Note: the PDK is modified. The flow below ran on ASAP7 with modified .lib files, in which the cells' delays, pin capacitances and power were randomly rescaled. The results are therefore not those of the original ASAP7. The other PDK files (.lef, .gds, wire RC) are unchanged.

File: config.mk
export PLATFORM = asap7
export DESIGN_NAME = u_maxpool_flat
export DESIGN_NICKNAME = d
export VERILOG_FILES = /design/src/rtl/u_maxpool_if.sv /design/src/rtl/u_maxpool.sv /design/src/flat_wrapper.sv
export SDC_FILE = /design/constraint.sdc
export NUM_CORES = 1
export LEC_CHECK = 0
export CAP_MARGIN = 10
export CORE_MARGIN = 1
export CORE_UTILIZATION = 55
export CORNER = WC
export CTS_CLUSTER_DIAMETER = 25
export DETAILED_ROUTE_END_ITERATION = 10
export DONT_BUFFER_PORTS = 1
export GPL_TIMING_DRIVEN = 0
export PLACE_DENSITY_LB_ADDON = 0.2
export SYNTH_ARGS = -nofsm -noshare
export SYNTH_HDL_FRONTEND = slang
export SYNTH_SLANG_ARGS = --single-unit
export WC_NLDM_LIB_FILES = /design/modified/asap7sc7p5t_AO_RVT_SS_nldm_211120.lib /design/modified/asap7sc7p5t_INVBUF_RVT_SS_nldm_220122.lib /design/modified/asap7sc7p5t_OA_RVT_SS_nldm_211120.lib /design/modified/asap7sc7p5t_SIMPLE_RVT_SS_nldm_211120.lib /design/modified/asap7sc7p5t_SEQ_RVT_SS_nldm_220123.lib
File: constraint.sdc
# times in ps, capacitances in fF
create_clock -name clk_cal -period 1810 [get_ports clk_cal]
set_clock_uncertainty 5 [all_clocks]
set_input_delay 271.5 -clock clk_cal [delete_from_list [all_inputs] [get_ports clk_cal]]
set_output_delay 271.5 -clock clk_cal [all_outputs]
set_load 1 [all_outputs]
File: src/rtl/u_maxpool_if.sv
// Pixel stream bundle for u_maxpool: PE output stream in, pooled stream out.
interface u_maxpool_if;
    logic [7:0] IMap;
    logic       IMapVld;
    logic [7:0] OMap;
    logic       OMapVld;
    logic       FrameDone;

    modport master (output IMap, IMapVld, input OMap, OMapVld, FrameDone);
    modport slave  (input IMap, IMapVld, output OMap, OMapVld, FrameDone);
endinterface

File: src/rtl/u_maxpool.sv
// Streaming 2x2 stride-2 max pool using a half-row line buffer and a pair register.
// Optional macro POOL_RELU_EN clamps inputs with bit 7 set to zero before comparison.
module u_maxpool #(
    parameter int MAP_W = 24,
    parameter int MAP_H = 24
) (
    input  logic        clk_cal,
    input  logic        rst_cal,
    u_maxpool_if.slave  pif
);

    localparam int CW = (MAP_W > 2) ? $clog2(MAP_W) : 1;
    localparam int RW = (MAP_H > 2) ? $clog2(MAP_H) : 1;
    localparam int LW = (MAP_W > 2) ? $clog2(MAP_W / 2) : 1;

    function automatic logic [7:0] max8(input logic [7:0] a, input logic [7:0] b);
        return (a > b) ? a : b;
    endfunction

    logic [CW-1:0] col_q, col_d;
    logic [RW-1:0] row_q, row_d;
    logic [7:0]    pair_q, pair_d;
    logic [7:0]    omap_q, omap_d;
    logic          ovld_q, ovld_d;
    logic          fdone_q, fdone_d;

    logic [7:0]    linebuf_q [MAP_W/2];
    logic          lb_we;
    logic [LW-1:0] lb_idx;
    logic [7:0]    lb_wdata;

    logic [7:0]    px;
    logic          col_last, row_last;

`ifdef POOL_RELU_EN
    assign px = pif.IMap[7] ? 8'd0 : pif.IMap;
`else
    assign px = pif.IMap;
`endif

    assign col_last = (col_q == CW'(MAP_W - 1));
    assign row_last = (row_q == RW'(MAP_H - 1));
    assign lb_idx   = LW'(col_q >> 1);
    assign lb_wdata = max8(pair_q, px);

    // NOTE: every output of this block gets a default first, so no path can infer a latch.
    always_comb begin
        col_d   = col_q;
        row_d   = row_q;
        pair_d  = pair_q;
        omap_d  = omap_q;
        ovld_d  = 1'b0;
        fdone_d = 1'b0;
        lb_we   = 1'b0;

        if (pif.IMapVld) begin
            if (col_last) begin
                col_d = '0;
                row_d = row_last ? '0 : row_q + RW'(1);
            end else begin
                col_d = col_q + CW'(1);
            end

            if (!col_q[0]) begin
                pair_d = px;
            end else if (!row_q[0]) begin
                lb_we = 1'b1;
            end else begin
                omap_d  = max8(lb_wdata, linebuf_q[lb_idx]);
                ovld_d  = 1'b1;
                fdone_d = row_last && col_last;
            end
        end
    end

    // NOTE: state flops use non-blocking assignments so all of them update together on the edge.
    always_ff @(posedge clk_cal) begin
        if (rst_cal) begin
            col_q   <= '0;
            row_q   <= '0;
            pair_q  <= '0;
            omap_q  <= '0;
            ovld_q  <= 1'b0;
            fdone_q <= 1'b0;
        end else begin
            col_q   <= col_d;
            row_q   <= row_d;
            pair_q  <= pair_d;
            omap_q  <= omap_d;
            ovld_q  <= ovld_d;
            fdone_q <= fdone_d;
        end
    end

    // NOTE: the line buffer is deliberately not reset; an even row always fills it before it is read.
    always_ff @(posedge clk_cal) begin
        if (lb_we) begin
            linebuf_q[lb_idx] <= lb_wdata;
        end
    end

    assign pif.OMap      = omap_q;
    assign pif.OMapVld   = ovld_q;
    assign pif.FrameDone = fdone_q;

endmodule

File: src/flat_wrapper.sv
// flat-port wrapper written by rule: the top's interface ports become plain ports
module u_maxpool_flat 
#(
    parameter int MAP_W = 24,
    parameter int MAP_H = 24
)
  (clk_cal, rst_cal, pif_IMap, pif_IMapVld, pif_OMap, pif_OMapVld, pif_FrameDone);
  u_maxpool_if pif_i ();
  input  logic clk_cal;
  input  logic rst_cal;
  input wire logic [$bits(pif_i.IMap)-1:0] pif_IMap;
  input wire logic [$bits(pif_i.IMapVld)-1:0] pif_IMapVld;
  output wire logic [$bits(pif_i.OMap)-1:0] pif_OMap;
  output wire logic [$bits(pif_i.OMapVld)-1:0] pif_OMapVld;
  output wire logic [$bits(pif_i.FrameDone)-1:0] pif_FrameDone;
  assign pif_i.IMap = pif_IMap;
  assign pif_i.IMapVld = pif_IMapVld;
  assign pif_OMap = pif_i.OMap;
  assign pif_OMapVld = pif_i.OMapVld;
  assign pif_FrameDone = pif_i.FrameDone;
  u_maxpool #(.MAP_W(MAP_W), .MAP_H(MAP_H)) u_core (.clk_cal(clk_cal), .rst_cal(rst_cal), .pif(pif_i));
endmodule
File: asap7_excerpts/config.mk
# Excerpt of asap7/config.mk
# The design's config.mk overrides what is set with ?=.
export DONT_USE_CELLS          = *x1p*_ASAP7* *xp*_ASAP7*
export DONT_USE_CELLS          += SDF* ICG*
export MIN_ROUTING_LAYER       ?= M2
export MIN_CLK_ROUTING_LAYER   ?= M4
export MAX_ROUTING_LAYER       ?= M7
File: asap7_excerpts/tech.lef
# Excerpt of asap7/lef/asap7_tech_1x_201209.lef
LAYER M1
  TYPE ROUTING ;
  DIRECTION VERTICAL ;
  PITCH 0.036 ;
  WIDTH 0.018 ;
END M1
LAYER M2
  TYPE ROUTING ;
  DIRECTION HORIZONTAL ;
  WIDTH 0.018 ;
  PITCH 0.045 0.036 ;
END M2
LAYER M3
  TYPE ROUTING ;
  DIRECTION VERTICAL ;
  PITCH 0.036 ;
  WIDTH 0.018 ;
END M3
LAYER M4
  TYPE ROUTING ;
  DIRECTION HORIZONTAL ;
  PITCH 0.048 ;
  WIDTH 0.024 ;
END M4
LAYER M5
  TYPE ROUTING ;
  DIRECTION VERTICAL ;
  PITCH 0.048 ;
  WIDTH 0.024 ;
END M5
LAYER M6
  TYPE ROUTING ;
  DIRECTION HORIZONTAL ;
  PITCH 0.064 ;
  WIDTH 0.032 ;
END M6
LAYER M7
  TYPE ROUTING ;
  DIRECTION VERTICAL ;
  PITCH 0.064 ;
  WIDTH 0.032 ;
  TYPE ROUTING ;
  DIRECTION VERTICAL ;
END M7
# Excerpt of asap7/lef/asap7sc7p5t_28_R_1x_220121a.lef
SITE asap7sc7p5t
  CLASS CORE ;
  SIZE 0.054 BY 0.270 ;
END asap7sc7p5t
File: asap7_excerpts/setRC.tcl
# Excerpt of asap7/setRC.tcl
# kohm/um and fF/um, for estimates until the routed wires are extracted.
set_layer_rc -layer M2 -resistance 4.62311E-02 -capacitance 1.84542E-01
set_layer_rc -layer M3 -resistance 3.63251E-02 -capacitance 1.53955E-01
set_layer_rc -layer M4 -resistance 2.03083E-02 -capacitance 1.89434E-01
set_layer_rc -layer M5 -resistance 1.93005E-02 -capacitance 1.71593E-01
set_layer_rc -layer M6 -resistance 1.18619E-02 -capacitance 1.76146E-01
set_layer_rc -layer M7 -resistance 1.25311E-02 -capacitance 1.47030E-01
set_wire_rc -signal -resistance 3.23151E-02 -capacitance 1.73323E-01
set_wire_rc -clock -resistance 5.13971E-02 -capacitance 1.44549E-01
File: asap7_excerpts/modified/cells.lib
/* modified .lib (not the original values) */
/* An excerpt, not the whole library; the values are the modified ones that the flow read. Cells:
   for some kinds of gate, the type with the most instances after synthesis (run 1). Some cells of
   the worst setup path after synthesis (run 1) are included. Some of that path's arcs have their
   delay table, with only the index points near the path's slews and loads. Where several tables fit
   an arc's edges, the slowest sets its delay; tables that set no delay on this path are left out.
   Further tables are examples, with their first few index points only. All files have the units and
   conditions of the first. Other cells, attributes and tables are omitted. */
/* /design/modified/asap7sc7p5t_AO_RVT_SS_nldm_211120.lib (modified) */
library (asap7sc7p5t_AO_RVT_SS_nldm_211120) {
  delay_model : table_lookup;
  capacitive_load_unit (1,ff);
  leakage_power_unit : "1pW";
  time_unit : "1ps";
  voltage_unit : "1V";
  input_threshold_pct_fall : 50;
  input_threshold_pct_rise : 50;
  nom_voltage : 0.63;
  output_threshold_pct_fall : 50;
  output_threshold_pct_rise : 50;
  slew_lower_threshold_pct_fall : 10;
  slew_lower_threshold_pct_rise : 10;
  slew_upper_threshold_pct_fall : 90;
  slew_upper_threshold_pct_rise : 90;
  lu_table_template (delay_template_7x7_x1) {
    variable_1 : input_net_transition;
    variable_2 : total_output_net_capacitance;
  }
  power_lut_template (power_template_7x7_x1) {
    variable_1 : input_transition_time;
    variable_2 : total_output_net_capacitance;
  }
  cell (AO21x1_ASAP7_75t_R) {
    area : 0.08748;
    leakage_power () {
      value : 2233.8;
    }
    pin (Y) {
      direction : output;
      function : "(A1 * A2) + (B)";
      max_capacitance : 46.08;
      internal_power () {
        related_pin : "B";
        when : "(!A1 * !A2)";
        rise_power (power_template_7x7_x1) {
          index_1 ("5, 10");
          index_2 ("0.72, 1.44");
          values ( \
            "0.11064, 0.11427", \
            "0.107435, 0.111205" \
          );
        }
      }
    }
    pin (A1) {
      direction : input;
      capacitance : 0.452765;
    }
    pin (A2) {
      direction : input;
      capacitance : 0.464862;
    }
    pin (B) {
      direction : input;
      capacitance : 0.465644;
    }
  }
  cell (AO21x2_ASAP7_75t_R) {
    area : 0.10206;
    pin (Y) {
      direction : output;
      function : "(A1 * A2) + (B)";
      max_capacitance : 92.16;
      timing () {
        related_pin : "B";
        timing_sense : positive_unate;
        timing_type : combinational;
        when : "(!A1 * A2)";
        cell_fall (delay_template_7x7_x1) {
          index_1 ("10, 20, 40, 80");
          index_2 ("1.44, 2.88");
          values ( \
            "25.8294, 29.2898", \
            "27.3597, 30.8254", \
            "30.5766, 34.0285", \
            "35.8404, 39.4317" \
          );
        }
      }
    }
    pin (A1) {
      direction : input;
      capacitance : 0.453159;
    }
    pin (A2) {
      direction : input;
      capacitance : 0.466124;
    }
    pin (B) {
      direction : input;
      capacitance : 0.466653;
    }
  }
}
/* /design/modified/asap7sc7p5t_INVBUF_RVT_SS_nldm_220122.lib (modified) */
library (asap7sc7p5t_INVBUF_RVT_SS_nldm_211120) {
  lu_table_template (delay_template_7x7_x1) {
    variable_1 : input_net_transition;
    variable_2 : total_output_net_capacitance;
  }
  cell (BUFx12f_ASAP7_75t_R) {
    area : 0.26244;
    pin (Y) {
      direction : output;
      function : "A";
      max_capacitance : 368.64;
      timing () {
        related_pin : "A";
        timing_sense : positive_unate;
        timing_type : combinational;
        cell_rise (delay_template_7x7_x1) {
          index_1 ("20, 40");
          index_2 ("5.76, 11.52, 23.04");
          values ( \
            "19.3146, 22.1712, 27.2522", \
            "24.0535, 26.9365, 31.9855" \
          );
        }
      }
    }
    pin (A) {
      direction : input;
      capacitance : 2.28458;
    }
  }
  cell (BUFx2_ASAP7_75t_R) {
    area : 0.0729;
    leakage_power () {
      value : 2244.22;
    }
    pin (Y) {
      direction : output;
      function : "A";
      max_capacitance : 92.16;
    }
    pin (A) {
      direction : input;
      capacitance : 0.531825;
    }
  }
  cell (INVx1_ASAP7_75t_R) {
    area : 0.04374;
    leakage_power () {
      value : 629.371;
    }
    pin (Y) {
      direction : output;
      function : "!A";
      max_capacitance : 46.08;
      timing () {
        related_pin : "A";
        timing_sense : negative_unate;
        timing_type : combinational;
        cell_rise (delay_template_7x7_x1) {
          index_1 ("5, 10, 20");
          index_2 ("0.72, 1.44, 2.88");
          values ( \
            "6.95522, 10.2363, 16.7151", \
            "8.19385, 11.4976, 17.9838", \
            "10.647, 14.0202, 20.5209" \
          );
        }
      }
    }
    pin (A) {
      direction : input;
      capacitance : 0.682944;
    }
  }
}
/* /design/modified/asap7sc7p5t_OA_RVT_SS_nldm_211120.lib (modified) */
library (asap7sc7p5t_OA_RVT_SS_nldm_211120) {
  lu_table_template (delay_template_7x7_x1) {
    variable_1 : input_net_transition;
    variable_2 : total_output_net_capacitance;
  }
  cell (OA211x2_ASAP7_75t_R) {
    area : 0.11664;
    leakage_power () {
      value : 2895.69;
    }
    pin (Y) {
      direction : output;
      function : "(A1 * B * C) + (A2 * B * C)";
      max_capacitance : 92.16;
      timing () {
        related_pin : "B";
        timing_sense : positive_unate;
        timing_type : combinational;
        when : "(A1 * A2 * C)";
        cell_fall (delay_template_7x7_x1) {
          index_1 ("20, 40, 80");
          index_2 ("1.44, 2.88");
          values ( \
            "55.2686, 61.2424", \
            "62.0121, 67.9818", \
            "76.6053, 82.4173" \
          );
        }
      }
    }
    pin (A1) {
      direction : input;
      capacitance : 0.411791;
    }
    pin (A2) {
      direction : input;
      capacitance : 0.438077;
    }
    pin (B) {
      direction : input;
      capacitance : 0.332097;
    }
    pin (C) {
      direction : input;
      capacitance : 0.341392;
    }
  }
}
/* /design/modified/asap7sc7p5t_SIMPLE_RVT_SS_nldm_211120.lib (modified) */
library (asap7sc7p5t_SIMPLE_RVT_SS_nldm_211120) {
  lu_table_template (delay_template_7x7_x1) {
    variable_1 : input_net_transition;
    variable_2 : total_output_net_capacitance;
  }
  power_lut_template (power_template_7x7_x1) {
    variable_1 : input_transition_time;
    variable_2 : total_output_net_capacitance;
  }
  cell (AND3x1_ASAP7_75t_R) {
    area : 0.08748;
    leakage_power () {
      value : 1945.06;
    }
    pin (Y) {
      direction : output;
      function : "(A * B * C)";
      max_capacitance : 46.08;
    }
    pin (A) {
      direction : input;
      capacitance : 0.641942;
    }
    pin (B) {
      direction : input;
      capacitance : 0.598026;
    }
    pin (C) {
      direction : input;
      capacitance : 0.597101;
    }
  }
  cell (AND4x1_ASAP7_75t_R) {
    area : 0.10206;
    pin (Y) {
      direction : output;
      function : "(A * B * C * D)";
      max_capacitance : 46.08;
      timing () {
        related_pin : "D";
        timing_sense : positive_unate;
        timing_type : combinational;
        cell_rise (delay_template_7x7_x1) {
          index_1 ("10, 20");
          index_2 ("0.72, 1.44, 2.88");
          values ( \
            "55.2119, 63.2735, 76.9249", \
            "57.5708, 65.6537, 79.2738" \
          );
        }
      }
    }
    pin (A) {
      direction : input;
      capacitance : 0.647081;
    }
    pin (B) {
      direction : input;
      capacitance : 0.597801;
    }
    pin (C) {
      direction : input;
      capacitance : 0.593552;
    }
    pin (D) {
      direction : input;
      capacitance : 0.615983;
    }
  }
  cell (MAJx2_ASAP7_75t_R) {
    area : 0.13122;
    leakage_power () {
      value : 2663.74;
    }
    pin (Y) {
      direction : output;
      function : "(A * B) + (A * C) + (B * C)";
      max_capacitance : 92.16;
      timing () {
        related_pin : "A";
        timing_sense : positive_unate;
        timing_type : combinational;
        cell_rise (delay_template_7x7_x1) {
          index_1 ("5, 10, 20");
          index_2 ("1.44, 2.88, 5.76");
          values ( \
            "31.3929, 37.2235, 47.3204", \
            "32.903, 38.7174, 48.8266", \
            "36.0682, 41.8698, 51.9598" \
          );
        }
      }
    }
    pin (A) {
      direction : input;
      capacitance : 0.722644;
    }
    pin (B) {
      direction : input;
      capacitance : 1.3601;
    }
    pin (C) {
      direction : input;
      capacitance : 1.14741;
    }
  }
  cell (NAND2x1_ASAP7_75t_R) {
    area : 0.08748;
    leakage_power () {
      value : 1193.28;
    }
    pin (Y) {
      direction : output;
      function : "(!A) + (!B)";
      max_capacitance : 46.08;
      timing () {
        related_pin : "A";
        timing_sense : negative_unate;
        timing_type : combinational;
        cell_rise (delay_template_7x7_x1) {
          index_1 ("5, 10");
          index_2 ("0.72, 1.44, 2.88");
          values ( \
            "11.1712, 14.7134, 21.6486", \
            "12.3983, 15.9709, 22.9349" \
          );
        }
      }
      internal_power () {
        related_pin : "B";
        rise_power (power_template_7x7_x1) {
          index_1 ("5, 10");
          index_2 ("0.72, 1.44");
          values ( \
            "0.164124, 0.169258", \
            "0.157384, 0.163811" \
          );
        }
      }
    }
    pin (A) {
      direction : input;
      capacitance : 0.971144;
    }
    pin (B) {
      direction : input;
      capacitance : 0.970666;
    }
  }
  cell (NOR2x1_ASAP7_75t_R) {
    area : 0.08748;
    leakage_power () {
      value : 1785.34;
    }
    pin (Y) {
      direction : output;
      function : "(!A * !B)";
      max_capacitance : 46.08;
      timing () {
        related_pin : "A";
        timing_sense : negative_unate;
        timing_type : combinational;
        cell_rise (delay_template_7x7_x1) {
          index_1 ("5, 10, 20");
          index_2 ("0.72, 1.44, 2.88");
          values ( \
            "8.78516, 11.7147, 17.5099", \
            "9.81338, 12.7647, 18.5837", \
            "11.5934, 14.5667, 20.4211" \
          );
        }
      }
    }
    pin (A) {
      direction : input;
      capacitance : 0.930803;
    }
    pin (B) {
      direction : input;
      capacitance : 0.946097;
    }
  }
  cell (OR3x1_ASAP7_75t_R) {
    area : 0.08748;
    leakage_power () {
      value : 1634.37;
    }
    pin (Y) {
      direction : output;
      function : "(A) + (B) + (C)";
      max_capacitance : 46.08;
    }
    pin (A) {
      direction : input;
      capacitance : 0.620572;
    }
    pin (B) {
      direction : input;
      capacitance : 0.57732;
    }
    pin (C) {
      direction : input;
      capacitance : 0.577909;
    }
  }
  cell (OR4x1_ASAP7_75t_R) {
    area : 0.10206;
    pin (Y) {
      direction : output;
      function : "(A) + (B) + (C) + (D)";
      max_capacitance : 46.08;
      timing () {
        related_pin : "C";
        timing_sense : positive_unate;
        timing_type : combinational;
        cell_fall (delay_template_7x7_x1) {
          index_1 ("10, 20");
          index_2 ("0.72, 1.44, 2.88");
          values ( \
            "38.6456, 42.9392, 49.8039", \
            "39.9164, 44.2052, 51.0721" \
          );
        }
      }
    }
    pin (A) {
      direction : input;
      capacitance : 0.626006;
    }
    pin (B) {
      direction : input;
      capacitance : 0.576164;
    }
    pin (C) {
      direction : input;
      capacitance : 0.571614;
    }
    pin (D) {
      direction : input;
      capacitance : 0.593189;
    }
  }
  cell (XNOR2x2_ASAP7_75t_R) {
    area : 0.16038;
    leakage_power () {
      value : 3804.75;
    }
    pin (Y) {
      direction : output;
      function : "(A * B) + (!A * !B)";
      max_capacitance : 92.16;
      timing () {
        related_pin : "A";
        timing_sense : negative_unate;
        timing_type : combinational;
        when : "!B";
        cell_rise (delay_template_7x7_x1) {
          index_1 ("10, 20");
          index_2 ("1.44, 2.88");
          values ( \
            "36.3385, 40.5825", \
            "38.3646, 42.6161" \
          );
        }
      }
    }
    pin (A) {
      direction : input;
      capacitance : 0.920235;
    }
    pin (B) {
      direction : input;
      capacitance : 0.875967;
    }
  }
}
/* /design/modified/asap7sc7p5t_SEQ_RVT_SS_nldm_220123.lib (modified) */
library (asap7sc7p5t_SEQ_RVT_SS_nldm_220123) {
  lu_table_template (delay_template_7x7) {
    variable_1 : input_net_transition;
    variable_2 : total_output_net_capacitance;
  }
  power_lut_template (passive_power_template_7x1) {
    variable_1 : input_transition_time;
  }
  cell (DFFHQNx1_ASAP7_75t_R) {
    area : 0.2916;
    leakage_power () {
      value : 3305.65;
    }
    pin (QN) {
      direction : output;
      function : "IQN";
      max_capacitance : 46.08;
      timing () {
        related_pin : "CLK";
        timing_sense : non_unate;
        timing_type : rising_edge;
        cell_rise (delay_template_7x7) {
          index_1 ("5, 10, 20");
          index_2 ("0.72, 1.44");
          values ( \
            "53.048, 58.9317", \
            "54.4394, 60.3191", \
            "57.2731, 63.1491" \
          );
        }
      }
    }
    pin (CLK) {
      direction : input;
      capacitance : 0.473436;
      internal_power () {
        when : "(!D * !QN)";
        fall_power (passive_power_template_7x1) {
          index_1 ("5, 10");
          values ( \
            "0.798805, 0.795082" \
          );
        }
      }
    }
    pin (D) {
      direction : input;
      capacitance : 0.55621;
    }
    ff (IQN,IQNN) {
      clocked_on : "CLK";
      next_state : "!D";
    }
  }
}
The following results are with the modified .lib, not the original.
After elaboration in Yosys (flattened, before gate mapping)
Memories as Yosys holds them, arrays and structs flattened. A register that Yosys moved wholly into a read port is not among the register bits.
Cells that the tools add are included.
W data, S select, Z words.
{"block": "op_classes", "n_mux": 12, "order_cmp": 2, "shift": 0, "div_mod_pow": 0, "n_eq_ne": 2, "n_bitwise": 3, "addsub": 2, "reduce_logical": 6, "multipliers": 0}
{"op": "$gt A8 B8 Y1", "count": 2}
{"op": "$mux W8", "count": 2}
{"op": "$add A5 B1 Y5 const B", "count": 2}
{"op": "$eq A5 B5 Y1 const B", "count": 2}
{"op": "$mux W5", "count": 2}
{"op": "$mux W4", "count": 2}
{"op": "$mux W1", "count": 6}
{"op": "$reduce_and A2 Y1", "count": 2}
{"op": "$reduce_or A4 Y1", "count": 1}
{"op": "$not A1 Y1", "count": 3}
{"op": "$reduce_and A3 Y1", "count": 1}
{"op": "$reduce_or A3 Y1", "count": 1}
{"op": "$logic_and A1 B1 Y1", "count": 1}
{"block": "totals", "rom_bits": 0, "latch_bits": 0, "memories": 1, "inputBits": 11, "mem_bits_rw": 96, "register_bits": 28, "out_inout_bits": 10}
{"name": "u_core.linebuf_q", "words": 12, "word_bits": 8, "rd": 1, "rd_clocked_by_memory_dff": 1, "write_ports": 1, "line_no": "u_maxpool.sv:27", "rtl": "logic [7:0] linebuf_q [MAP_W/2];"}

Longest topological paths before layout
Gate-level depths: netlist (run 1).
{"block": "logic_depth", "ltp_word": 5, "depth_mapped": 14, "mapped_depth_nobuf": 10}

Worst setup path after synthesis (run 1)
OpenSTA, ideal clock, no wires.
{"block": "synth_timing", "path_type": "in2reg", "start": "in pif_IMap[6]", "end": "reg u_core.omap_q[3], in the netlist u_core.pif.OMap[3]", "required_time_ps": 1781.9, "arrival_ps": 757.9, "path_buffers": 2, "cell_stages": 12, "slack_ps": 1024.1, "setup_time_ps": 23.1, "path_cell_list": "BUFx6f > XNOR2x1 > OR4x1 > OR5x1 > OA211x2 > AO21x2 > XNOR2x2 > AND4x1 > AND3x4 > BUFx12f > AO211x2 > AND4x2"}
{"block": "synth_between", "elab_chain_len": 4}
{"item": "start, declared", "line_no": "flat_wrapper.sv:11", "rtl": "input wire logic [$bits(pif_i.IMap)-1:0] pif_IMap;"}
{"item": "$gt A8 B8 Y1", "line_no": "u_maxpool.sv:17", "rtl": "return (a > b) ? a : b;"}
{"item": "$mux W8 (*)", "line_no": "u_maxpool.sv:17"}
{"item": "$gt A8 B8 Y1", "line_no": "u_maxpool.sv:17"}
{"item": "$mux W8 (*)", "line_no": "u_maxpool.sv:17"}
{"item": "end signal, assigned", "line_no": "u_maxpool.sv:89", "rtl": "omap_q <= omap_d;"}
{"item": "end, declared", "line_no": "u_maxpool.sv:23", "rtl": "logic [7:0] omap_q, omap_d;"}
Mark *: on every way between the ends. The rest lies on a longest branch, timed or not.
A chain may end at the register's enable or synchronous reset.

Worst setup path in the final report (run 1)
{"block": "layout_timing", "start": "in pif_IMap[6]", "end": "reg u_core.omap_q[5], in the netlist u_core.pif.OMap[5]"}
The elaborated chain is that of the path after synthesis.

Cells and area after synthesis (run 1), for the excerpt's cell types
{"lib_cell": "DFFHQNx1", "count": 128, "total_area_um2": 37.325}
{"lib_cell": "AO21x1", "count": 93, "total_area_um2": 8.136}
{"lib_cell": "NAND2x1", "count": 89, "total_area_um2": 7.786}
{"lib_cell": "INVx1", "count": 87, "total_area_um2": 3.805}
{"lib_cell": "NOR2x1", "count": 85, "total_area_um2": 7.436}
{"lib_cell": "OA211x2", "count": 60, "total_area_um2": 6.998}
{"lib_cell": "BUFx2", "count": 58, "total_area_um2": 4.228}
{"lib_cell": "OR3x1", "count": 23, "total_area_um2": 2.012}
{"lib_cell": "AND3x1", "count": 22, "total_area_um2": 1.925}
{"lib_cell": "AND4x1", "count": 12, "total_area_um2": 1.225}
{"lib_cell": "XNOR2x2", "count": 11, "total_area_um2": 1.764}
{"lib_cell": "OR4x1", "count": 4, "total_area_um2": 0.408}
{"lib_cell": "MAJx2", "count": 3, "total_area_um2": 0.394}
{"lib_cell": "AO21x2", "count": 2, "total_area_um2": 0.204}
{"lib_cell": "BUFx12f", "count": 1, "total_area_um2": 0.262}
{"lib_cell": "other types (28)", "count": 133, "total_area_um2": 16.986}
{"lib_cell": "all cells", "count": 811, "total_area_um2": 100.894}

Cell delays on the worst setup path before layout (run 1)
OpenSTA, ideal clock, no wires.
{"block": "synth_launch", "path_type": "in2reg", "input_arrival_ps": 271.5}
{"lib_cell": "BUFx6f", "arc": "A->Y", "edge_in_out": "fall->fall", "input_transition_ps": 0.0, "output_load_fF": 5.35, "arc_delay_ps": 17.9}
{"lib_cell": "XNOR2x1", "arc": "A->Y", "edge_in_out": "fall->fall", "input_transition_ps": 11.9, "output_load_fF": 0.57, "arc_delay_ps": 22.4}
{"lib_cell": "OR4x1", "arc": "C->Y", "edge_in_out": "fall->fall", "input_transition_ps": 18.2, "output_load_fF": 1.26, "arc_delay_ps": 42.9}
{"lib_cell": "OR5x1", "arc": "A->Y", "edge_in_out": "fall->fall", "input_transition_ps": 19.1, "output_load_fF": 2.85, "arc_delay_ps": 53.5}
{"lib_cell": "OA211x2", "arc": "B->Y", "edge_in_out": "fall->fall", "input_transition_ps": 33.0, "output_load_fF": 1.40, "arc_delay_ps": 59.5}
{"lib_cell": "AO21x2", "arc": "B->Y", "edge_in_out": "fall->fall", "input_transition_ps": 23.3, "output_load_fF": 1.92, "arc_delay_ps": 29.0}
{"lib_cell": "XNOR2x2", "arc": "A->Y", "edge_in_out": "fall->rise", "input_transition_ps": 13.2, "output_load_fF": 1.12, "arc_delay_ps": 36.0}
{"lib_cell": "AND4x1", "arc": "D->Y", "edge_in_out": "rise->rise", "input_transition_ps": 14.4, "output_load_fF": 1.09, "arc_delay_ps": 60.4}
{"lib_cell": "AND3x4", "arc": "A->Y", "edge_in_out": "rise->rise", "input_transition_ps": 34.9, "output_load_fF": 4.96, "arc_delay_ps": 62.2}
{"lib_cell": "BUFx12f", "arc": "A->Y", "edge_in_out": "rise->rise", "input_transition_ps": 37.0, "output_load_fF": 7.56, "arc_delay_ps": 24.2}
{"lib_cell": "AO211x2", "arc": "B->Y", "edge_in_out": "rise->rise", "input_transition_ps": 12.3, "output_load_fF": 0.60, "arc_delay_ps": 20.3}
{"lib_cell": "AND4x2", "arc": "B->Y", "edge_in_out": "rise->rise", "input_transition_ps": 10.1, "output_load_fF": 0.56, "arc_delay_ps": 57.9}
{"block": "synth_capture", "arrival_ps": 757.9, "required_time_ps": 1781.9, "slack_ps": 1024.1}

The following results are with the modified .lib, not the original.
==> results of run 1 <==
cell type report:
cell class	instances	area share
clock buffers	25	0.0532
multi-input cells	526	0.489
inverters	87	0.0345
well taps	98	0.0259
flip-flops and latches	128	0.339
plain buffers	70	0.0537
clock inverters	7	0.00503
logic make-up after synthesis:
kind of cell             share of synthesized area
AO/OA/AOI/OAI                                0.257
adder cells (fa/ha/maj)                    0.00390
XOR/XNOR                                    0.0262
buffers and inverters                       0.0964
flip-flops                                   0.370
AND/OR/NAND/NOR                              0.246
power breakdown:
| group | total (mW) | internal [mW] | switching, mW |
|---|---|---|---|
| clock | 0.112 | 0.0823 | 0.0296 |
| combinational | 0.0438 | 0.0238 | 0.0189 |
| sequential | 0.133 | 0.129 | 0.00309 |
| total | 0.289 | 0.235 | 0.0516 |
metal layers:
layer	up-vias	global-route usage
M1	2750	-
M2	3838	0.249
M3	376	0.215
M4	35	0.0254
M5	0	0.0237
M6	0	0
M7	-	0
worst paths after layout:
check / end / slack, ps
max: u_core.pif.OMap[5]$_SDFFE_PP0P_ / 1082
min: u_core.linebuf_q[11][7]$_DFFE_PP_ / 62
max reg2reg: u_core.pif.OMap[5]$_SDFFE_PP0P_ / 1195
min reg2reg: u_core.linebuf_q[11][7]$_DFFE_PP_ / 62
synth_stat cells (all sizes together), types with 13 or more instances:
cell type | n | area, sq um
BUF | 70 | 5.92
NAND2 | 90 | 7.93
AND4 | 15 | 1.57
OA211 | 60 | 7.00
AND2 | 13 | 1.14
OR3 | 23 | 2.01
OA21 | 31 | 3.16
OR2 | 14 | 1.22
AND3 | 23 | 2.13
NOR2 | 85 | 7.44
AO21 | 95 | 8.34
DFFHQN | 128 | 37.3
INV | 87 | 3.81
XNOR2 | 16 | 2.64
worst max-delay path, cell delays in order:
cell	delay [ps]
BUFx6f	19
XNOR2x1	23
OR4x1	45
OR5x1	56
OA211x2	61
AO21x2	32
XNOR2x2	38
AND4x1	63
AND3x4	65
BUFx12f	25
AO211x2	21
AND4x2	60
flip-flops by register name, summed over array words and instances, names as in the netlist, named ones only:
| signal | cells |
|---|---|
| u_core.pif.OMapVld | 1 |
| u_core.col_q | 5 |
| u_core.row_q | 5 |
| u_core.linebuf_q | 96 |
| u_core.pif.OMap | 8 |
| u_core.pif.FrameDone | 1 |
| u_core.pair_q | 8 |
stage by stage:
step / area (sq um) / std cells / worst slack, ps / utilization / hold WS (ps)
after floorplan: 101 / 811 / 1024 / - / 58.9
after global placement: 104 / 909 / 1003 / 0.581 / 61.2
after detailed placement: 104 / 909 / 1001 / 0.581 / 61.4
after CTS: 110 / 941 / 1085 / 0.617 / 61.9
after global routing: 110 / 941 / 1076 / 0.617 / 64.8
final: 110 / 941 / 1082 / 0.617 / 61.5
==> flow_summary.toml, run 1 <==
[run_status]
status = "finished, final reports clean"

[detailed_routing]
antenna_left = 0
top_layer_used = "M5"
drc = 0
wl_m2_microns = 811
wl_mm = 2.08
dr.first_iter.drc_count = 156
dr.pass1.iters = 3
via_per_inst = 7.44
m4_length_microns = 201
routedWlPerCell_microns = 2.21
vias = 6999
wl_m3_mm = 1.02

[worst_setup_path]
crit_path_end_kind = "flip-flop"
worst_ep_required_time_ps = 1867
cp_max_fo = 10
startpoint = "pif_IMap[6]"
start_kind = "input pin"
path_class = "input pin to flip-flop"
r2r.worst_path.cells = 12
cp.arrival_ps = 784

[clock_network]
cts_sinks = 128
h-tree-depth = 4
ctsResizeCount = 0
cts_setup_buffers = 0
clkTransAtPathRegs_ps = 16
cts_hold_buffers = 0
cts_tree = "built"
clk_latency_ps = 88
numCtsBuffers = 17
ctsRootBufferMaster = "BUFx4"
cts_buffer_depth = 2

[floorplan]
die_w_microns = 15.5
pin_count = 21
start_util = 0.565
chipHeight_microns = 15.5
rows = 49
core_area_sq_um = 179
dieArea_sq_um = 242

[yosys]
ys.flop_type = "DFFHQNx1"
ys_warn_count = 1
synth_cells = 811
syn_area_per_cell_sq_um = 0.124
ys_types = 43
synth_nets = 822
ys_seq_elements = 128
ys_seq_area_frac = 0.370
async_flop_share = 0
synth_area_sq_um = 101

[global_route]
grt_pass1_wl_mm = 3.25
grt_pass1_vias = 6385
grtUsageTotal = 0.106
gr-total-overflow = 0
grt_max_degree = 17

[cells_and_area]
nFillCells = 909
seq_area_sq_um = 37.3
final_cell_mix = "128 x DFFHQNx1, 93 x AO21x1, 89 x NAND2x1"
multi_input_area_sq_um = 53.8
final_nets = 841
final_common_cell = "DFFHQNx1"
n_antenna_cell = 0
layout-drive-gt1-share = 0.304
area_growth_pct = 9.19

[timing]
max_freq_mhz = 1370
final_hold_viol_count = 0
slew_headroom = 0.666
setup_violations = 0
rsz0062_at_grt = "false"
worst_slew_pin_slew_ps = 107
min_period_ps = 728
timing.final.crit_share = 0.402
tns_ps = 0
report.final.slew_viol_count = 0

[hold_path]
worstHoldStart = "u_core.linebuf_q[11][7]$_DFFE_PP_"
hp-class = "flip-flop to flip-flop"
hold_depth = 3

[flow_run]
maxCapViolCount = 0

[power_and_ir_drop]
power.density_nw_per_um2 = 2620
leakage_nw = 1710
total_power_mw = 0.289
vdd_drop_max_mv = 0.972

[placed_design]
dp_hpwl_mm = 1.56
globalplace.congestion = 0.607
port_buffers = 0
No activity file was read; power rests on OpenSTA's default activity.
==> inputs of run 2 (changes only) <==
- clock period: 1810 -> 630 ps (I/O delays scaled with it)
The following results are with the modified .lib, not the original.
==> run 2 against run 1 <==
  * Combinational power increased to 2.8 times the previous value
  * Final area is essentially flat
  * Total power rose to 2.9 times the previous value
  * Routed wire length about the same
  * Final cell count is 0.11% higher
  * Global-route usage barely moved
  * Worst hold slack got worse by 52 ps
  * Via count is 1.0% lower
  * Clock power grew to 2.9 times the previous value
  * Core utilization about the same
  * Sequential power increased to 2.9 times the previous value
==> flow_summary.toml, run 2 (synthesis gave the netlist of run 1 again) <==
[run_status]
status = "finished, final reports clean"

[timing]
max_freq_mhz = 1620
setup_ws_ps = 14.0
worst_slew_pin_slew_ps = 109
rsz0062_at_grt = "false"
final_hold_viol_count = 0
tns_ps = 0
slew_headroom = 0.658
hold_ws_ps = 9.87
min_period_ps = 616
report.final.slew_viol_count = 0
setup_violations = 0
timing.final.crit_share = 0.978

[detailed_routing]
drc = 0
via_per_inst = 7.35
dr.first_iter.drc_count = 163
wl_mm = 2.08
wl_m3_mm = 1.03
antenna_left = 0
dr.pass1.iters = 4
routedWlPerCell_microns = 2.21
vias = 6926
m4_length_microns = 204
wl_m2_microns = 803

[power_and_ir_drop]
vdd_drop_max_mv = 2.78
total_power_mw = 0.826
sequentialPowerShare = 0.460
leakage_nw = 1710
internal_power_mw = 0.676
power_frac_clock = 0.390
p_sw_frac = 0.180
power.density_nw_per_um2 = 7490
power_frac_comb = 0.150
p_sw_mw = 0.149

[placed_design]
globalplace.congestion = 0.607
place_area_sq_um = 104
port_buffers = 0
pre_cts_ws_ps = -1.86
dp_hpwl_mm = 1.56

[global_route]
grt_pass1_vias = 6388
grt_max_degree = 17
grt_pass1_wl_mm = 3.26
grtUsageTotal = 0.106
gr-total-overflow = 0

[cells_and_area]
layout-drive-gt1-share = 0.305
n_antenna_cell = 0
final_cell_mix = "128 x DFFHQNx1, 93 x AO21x1, 89 x NAND2x1"
area_growth_pct = 9.26
fin_area_sq_um = 110
final_common_cell = "DFFHQNx1"
regMostFlops = "u_core.linebuf_q"
final_nets = 842
largest_register_ffs = 96

[clock_network]
cts_buffer_depth = 2
clk_latency_ps = 88
clkTransAtPathRegs_ps = 17
ctsRootBufferMaster = "BUFx4"
h-tree-depth = 4
cts_tree = "built"
cts_sinks = 128
ctsResizeCount = 0
numCtsBuffers = 17

[worst_setup_path]
crit_path_end_kind = "flip-flop"
worst_ep_required_time_ps = 693
path_class = "flip-flop to flip-flop"
reg2reg_slack_ps = 14
cp_max_fo = 10
start_kind = "flip-flop"
cp.arrival_ps = 679

[floorplan]
die_w_microns = 15.5
dieArea_sq_um = 242
start_util = 0.565
rows = 49
chipHeight_microns = 15.5
pin_count = 21
core_area_sq_um = 179

[hold_path]
hp-class = "input pin to flip-flop"

[flow_run]
maxCapViolCount = 0
run 2: cell types whose count changed in the layout (fill, tap and decap cells not counted):
cell,before,now
BUFx2,59,60
run 2: per-stage QoR:
stage | utilization | cells
floorplan | - | 811
global placement | 0.581 | 909
detailed placement | 0.581 | 909
CTS | 0.617 | 942
global route | 0.617 | 942
finish | 0.617 | 942
run 2: critical path, stage by stage (launching register included):
cell and delay (ps):
DFFHQNx1 59, BUFx4f 26, INVx1 37, OA211x2 71
OR3x1 38, OA211x2 70, XNOR2x1 35, NOR2x1 15
AND4x1 62, AND3x4 65, BUFx12f 25, AO211x2 21
AND4x2 60
run 2: cell type report:
class	count	area, sq um
Sequential cell	128	37.3
Inverter	87	3.81
Tap cell	98	2.86
Clock buffer	25	5.86
Clock inverter	7	0.554
Multi-Input combinational cell	526	53.8
Fill cell	911	68.4
Timing Repair Buffer	1	0.0729
Buffer	70	5.92
run 2: repair_timing:
action	CTS	global route
setup buffers	0	0
hold endpoints to repair	2	0
hold buffers	1	0
run 2: power groups by stage:
| stage | Combinational, mW | Clock (mW) | Sequential [mW] |
|---|---|---|---|
| after floorplan | 0.110 | 0 | 0.388 |
| after global placement | 0.121 | 0 | 0.389 |
| after detailed placement | 0.123 | 0 | 0.389 |
| after CTS | 0.123 | 0.323 | 0.380 |
| after global routing | 0.128 | 0.329 | 0.381 |
| final | 0.124 | 0.322 | 0.380 |
run 2: routing by layer:
layer	GRT usage	share of wire	vias up
M2	0.249	0.39	3751
M6	0	0	0
M7	0	0	-
M4	0.0252	0.098	43
M3	0.216	0.49	380
M5	0.0235	0.020	0
M1	-	-	2752
run 2: final timing paths:
kind	startpoint	to	cells after the start
setup / recovery	flip-flop	u_core.pif.OMap[5]$_SDFFE_PP0P_	12
hold / removal	pif_IMapVld	u_core.col_q[0]$_SDFFE_PP0P_	2
setup reg to reg	flip-flop	u_core.pif.OMap[5]$_SDFFE_PP0P_	12
hold reg to reg	u_core.linebuf_q[11][7]$_DFFE_PP_	u_core.linebuf_q[11][7]$_DFFE_PP_	3
==> inputs of run 3 (changes only) <==
- BUFFER_PORTS_ARGS: default -> -buffer_cell BUFx4_ASAP7_75t_R
- CAP_MARGIN: 10 -> default
- CORE_UTILIZATION: 55 -> 56
- DONT_BUFFER_PORTS: 1 -> default
The following results are with the modified .lib, not the original.
==> run 3 against run 2 <==
  * Core utilization grew 1.0 points
  * Routed wire length decreased by 1.1%
  * Combinational power about the same
  * Die area is 1.6% lower
  * Critical endpoint is now u_core.pif.OMap[3]$_SDFFE_PP0P_
  * Highest routed layer unchanged
==> flow_summary.toml, run 3 (synthesis gave the netlist of run 1 again) <==
[run_status]
status = "finished, final reports clean"

[cells_and_area]
regMostFlops = "u_core.linebuf_q"
fin_util = 0.628
largest_register_ffs = 96
n_antenna_cell = 0
multi_input_area_sq_um = 53.8
final_cell_mix = "128 x DFFHQNx1, 93 x AO21x1, 89 x NAND2x1"
fin_area_sq_um = 111
area_growth_pct = 10.2
final_nets = 862
final_common_cell = "DFFHQNx1"
nFillCells = 913
instances_no_fill = 962
seq_area_sq_um = 37.3
layout-drive-gt1-share = 0.321

[clock_network]
h-tree-depth = 4
numCtsBuffers = 17
cts_buffer_depth = 2
ctsRootBufferMaster = "BUFx4"
clkTransAtPathRegs_ps = 16
cts_hold_buffers = 0
cts_sinks = 128
clk_latency_ps = 90
cts_tree = "built"

[timing]
report.final.slew_viol_count = 0
min_period_ps = 615
setup_ws_ps = 14.7
setup_violations = 0
max_freq_mhz = 1630
tns_ps = 0
worst_slew_pin_slew_ps = 105
hold_ws_ps = 16.4
final_hold_viol_count = 0
rsz0062_at_grt = "false"
slew_headroom = 0.672
timing.final.crit_share = 0.977

[floorplan]
rows = 49
dieArea_sq_um = 238
pin_count = 21
die_w_microns = 15.4
chipHeight_microns = 15.4
start_util = 0.569
core_area_sq_um = 177

[worst_setup_path]
cp.arrival_ps = 678
r2r.worst_path.cells = 11
cp_max_fo = 10
timing.rr.end = "u_core.pif.OMap[3]$_SDFFE_PP0P_"
worst_ep_required_time_ps = 693
r2r_start = "u_core.pair_q[4]$_SDFFE_PP0P_"
reg2reg_slack_ps = 15
worst_path_largest_cell_delay_ps = 84
critPathSlowestCell = "DFFHQNx1"
crit_chain = "XNOR2x1 > OR4x1 > OR5x1 > OA211x2 > AO21x2 > XNOR2x2 > AND4x1 > AND3x4 > BUFx12f > AO211x2 > AND4x2"
path_class = "flip-flop to flip-flop"
start_kind = "flip-flop"
crit_path_end_kind = "flip-flop"

[power_and_ir_drop]
leakage_nw = 1740
p_sw_frac = 0.193
p_sw_mw = 0.150
internal_power_mw = 0.625
power_frac_clock = 0.346
total_power_mw = 0.777
sequentialPowerShare = 0.490
power.density_nw_per_um2 = 6980
vdd_drop_max_mv = 2.37
power_frac_comb = 0.164

[detailed_routing]
drc = 0
vias = 7038
m4_length_microns = 182
wl_mm = 2.06
wl_m3_mm = 1.01
dr.first_iter.drc_count = 227
via_per_inst = 7.32
wl_m2_microns = 831
antenna_left = 0
routedWlPerCell_microns = 2.14
dr.pass1.iters = 4

[global_route]
grtUsageTotal = 0.106
grt_pass1_vias = 6254
grt_max_degree = 17
grt_pass1_wl_mm = 3.24
gr-total-overflow = 0

[hold_path]
worstHoldEndpoint = "u_core.col_q[0]$_SDFFE_PP0P_"
hold_depth = 2
worstHoldStart = "rst_cal"
hp-class = "input pin to flip-flop"

[flow_run]
maxCapViolCount = 0

[placed_design]
globalplace.congestion = 0.594
place_area_sq_um = 106
port_buffers = 19
pre_cts_ws_ps = -17.5
dp_hpwl_mm = 1.53
dp.cells = 928
## run 3: cell types whose count changed in the layout (fill, tap and decap cells not counted)
cell / delta
INVx5: -1
BUFx24: -3
INVx4: +3
BUFx4: +19
BUFx3: +1
INVx3: +1
## run 3: worst max path at each step
| stage | start | slack (ps) | to |
|---|---|---|---|
| final | u_core.pair_q[4]$_SDFFE_PP0P_ | 15 | u_core.pif.OMap[3]$_SDFFE_PP0P_ |
| after global routing | u_core.pair_q[0]$_SDFFE_PP0P_ | 0.1 | u_core.pif.OMap[3]$_SDFFE_PP0P_ |
| after CTS | u_core.pair_q[6]$_SDFFE_PP0P_ | 12 | u_core.pif.OMap[5]$_SDFFE_PP0P_ |
| after detailed placement | pif_IMap[7] | -18 | u_core.pif.OMap[5]$_SDFFE_PP0P_ |
| after global placement | pif_IMap[7] | -14 | u_core.pif.OMap[4]$_SDFFE_PP0P_ |
| after floorplan | pif_IMap[6] | 21 | u_core.pif.OMap[3]$_SDFFE_PP0P_ |
## run 3: layer usage
metal / vias to the layer above / GRT usage / part of all wire
M7: - / 0 / 0
M6: 0 / 0 / 0
M5: 0 / 0.0191 / 0.015
M4: 41 / 0.0246 / 0.088
M3: 394 / 0.211 / 0.49
M2: 3810 / 0.258 / 0.40
M1: 2793 / - / -
## run 3: what timing repair did
item                                    4_1_cts  5_1_grt
setup buffers                                 0        2
resized for setup                             0        1
endpoints found under the setup margin        0        3
## run 3: power groups by stage
stage | clock, mW | sequential, mW | combinational, mW
after global placement | 0 | 0.389 | 0.124
final | 0.269 | 0.380 | 0.127
after CTS | 0.270 | 0.381 | 0.126
after detailed placement | 0 | 0.389 | 0.125
after global routing | 0.276 | 0.381 | 0.132
after floorplan | 0 | 0.388 | 0.110
## run 3: critical path: cells and delay by family (launching register included)
kind	cells	cell delay [ps]
compound gates	3	115
flops	1	84
simple gates	5	290
buf+inv	1	26
xor+xnor	2	72
## run 3: cell type report
type | count | area share
Sequential cell | 128 | 0.336
Tap cell | 98 | 0.0257
Buffer | 70 | 0.0534
Timing Repair Buffer | 21 | 0.0188
Multi-Input combinational cell | 526 | 0.484
Inverter | 87 | 0.0342
Clock inverter | 10 | 0.00708
Clock buffer | 22 | 0.0409
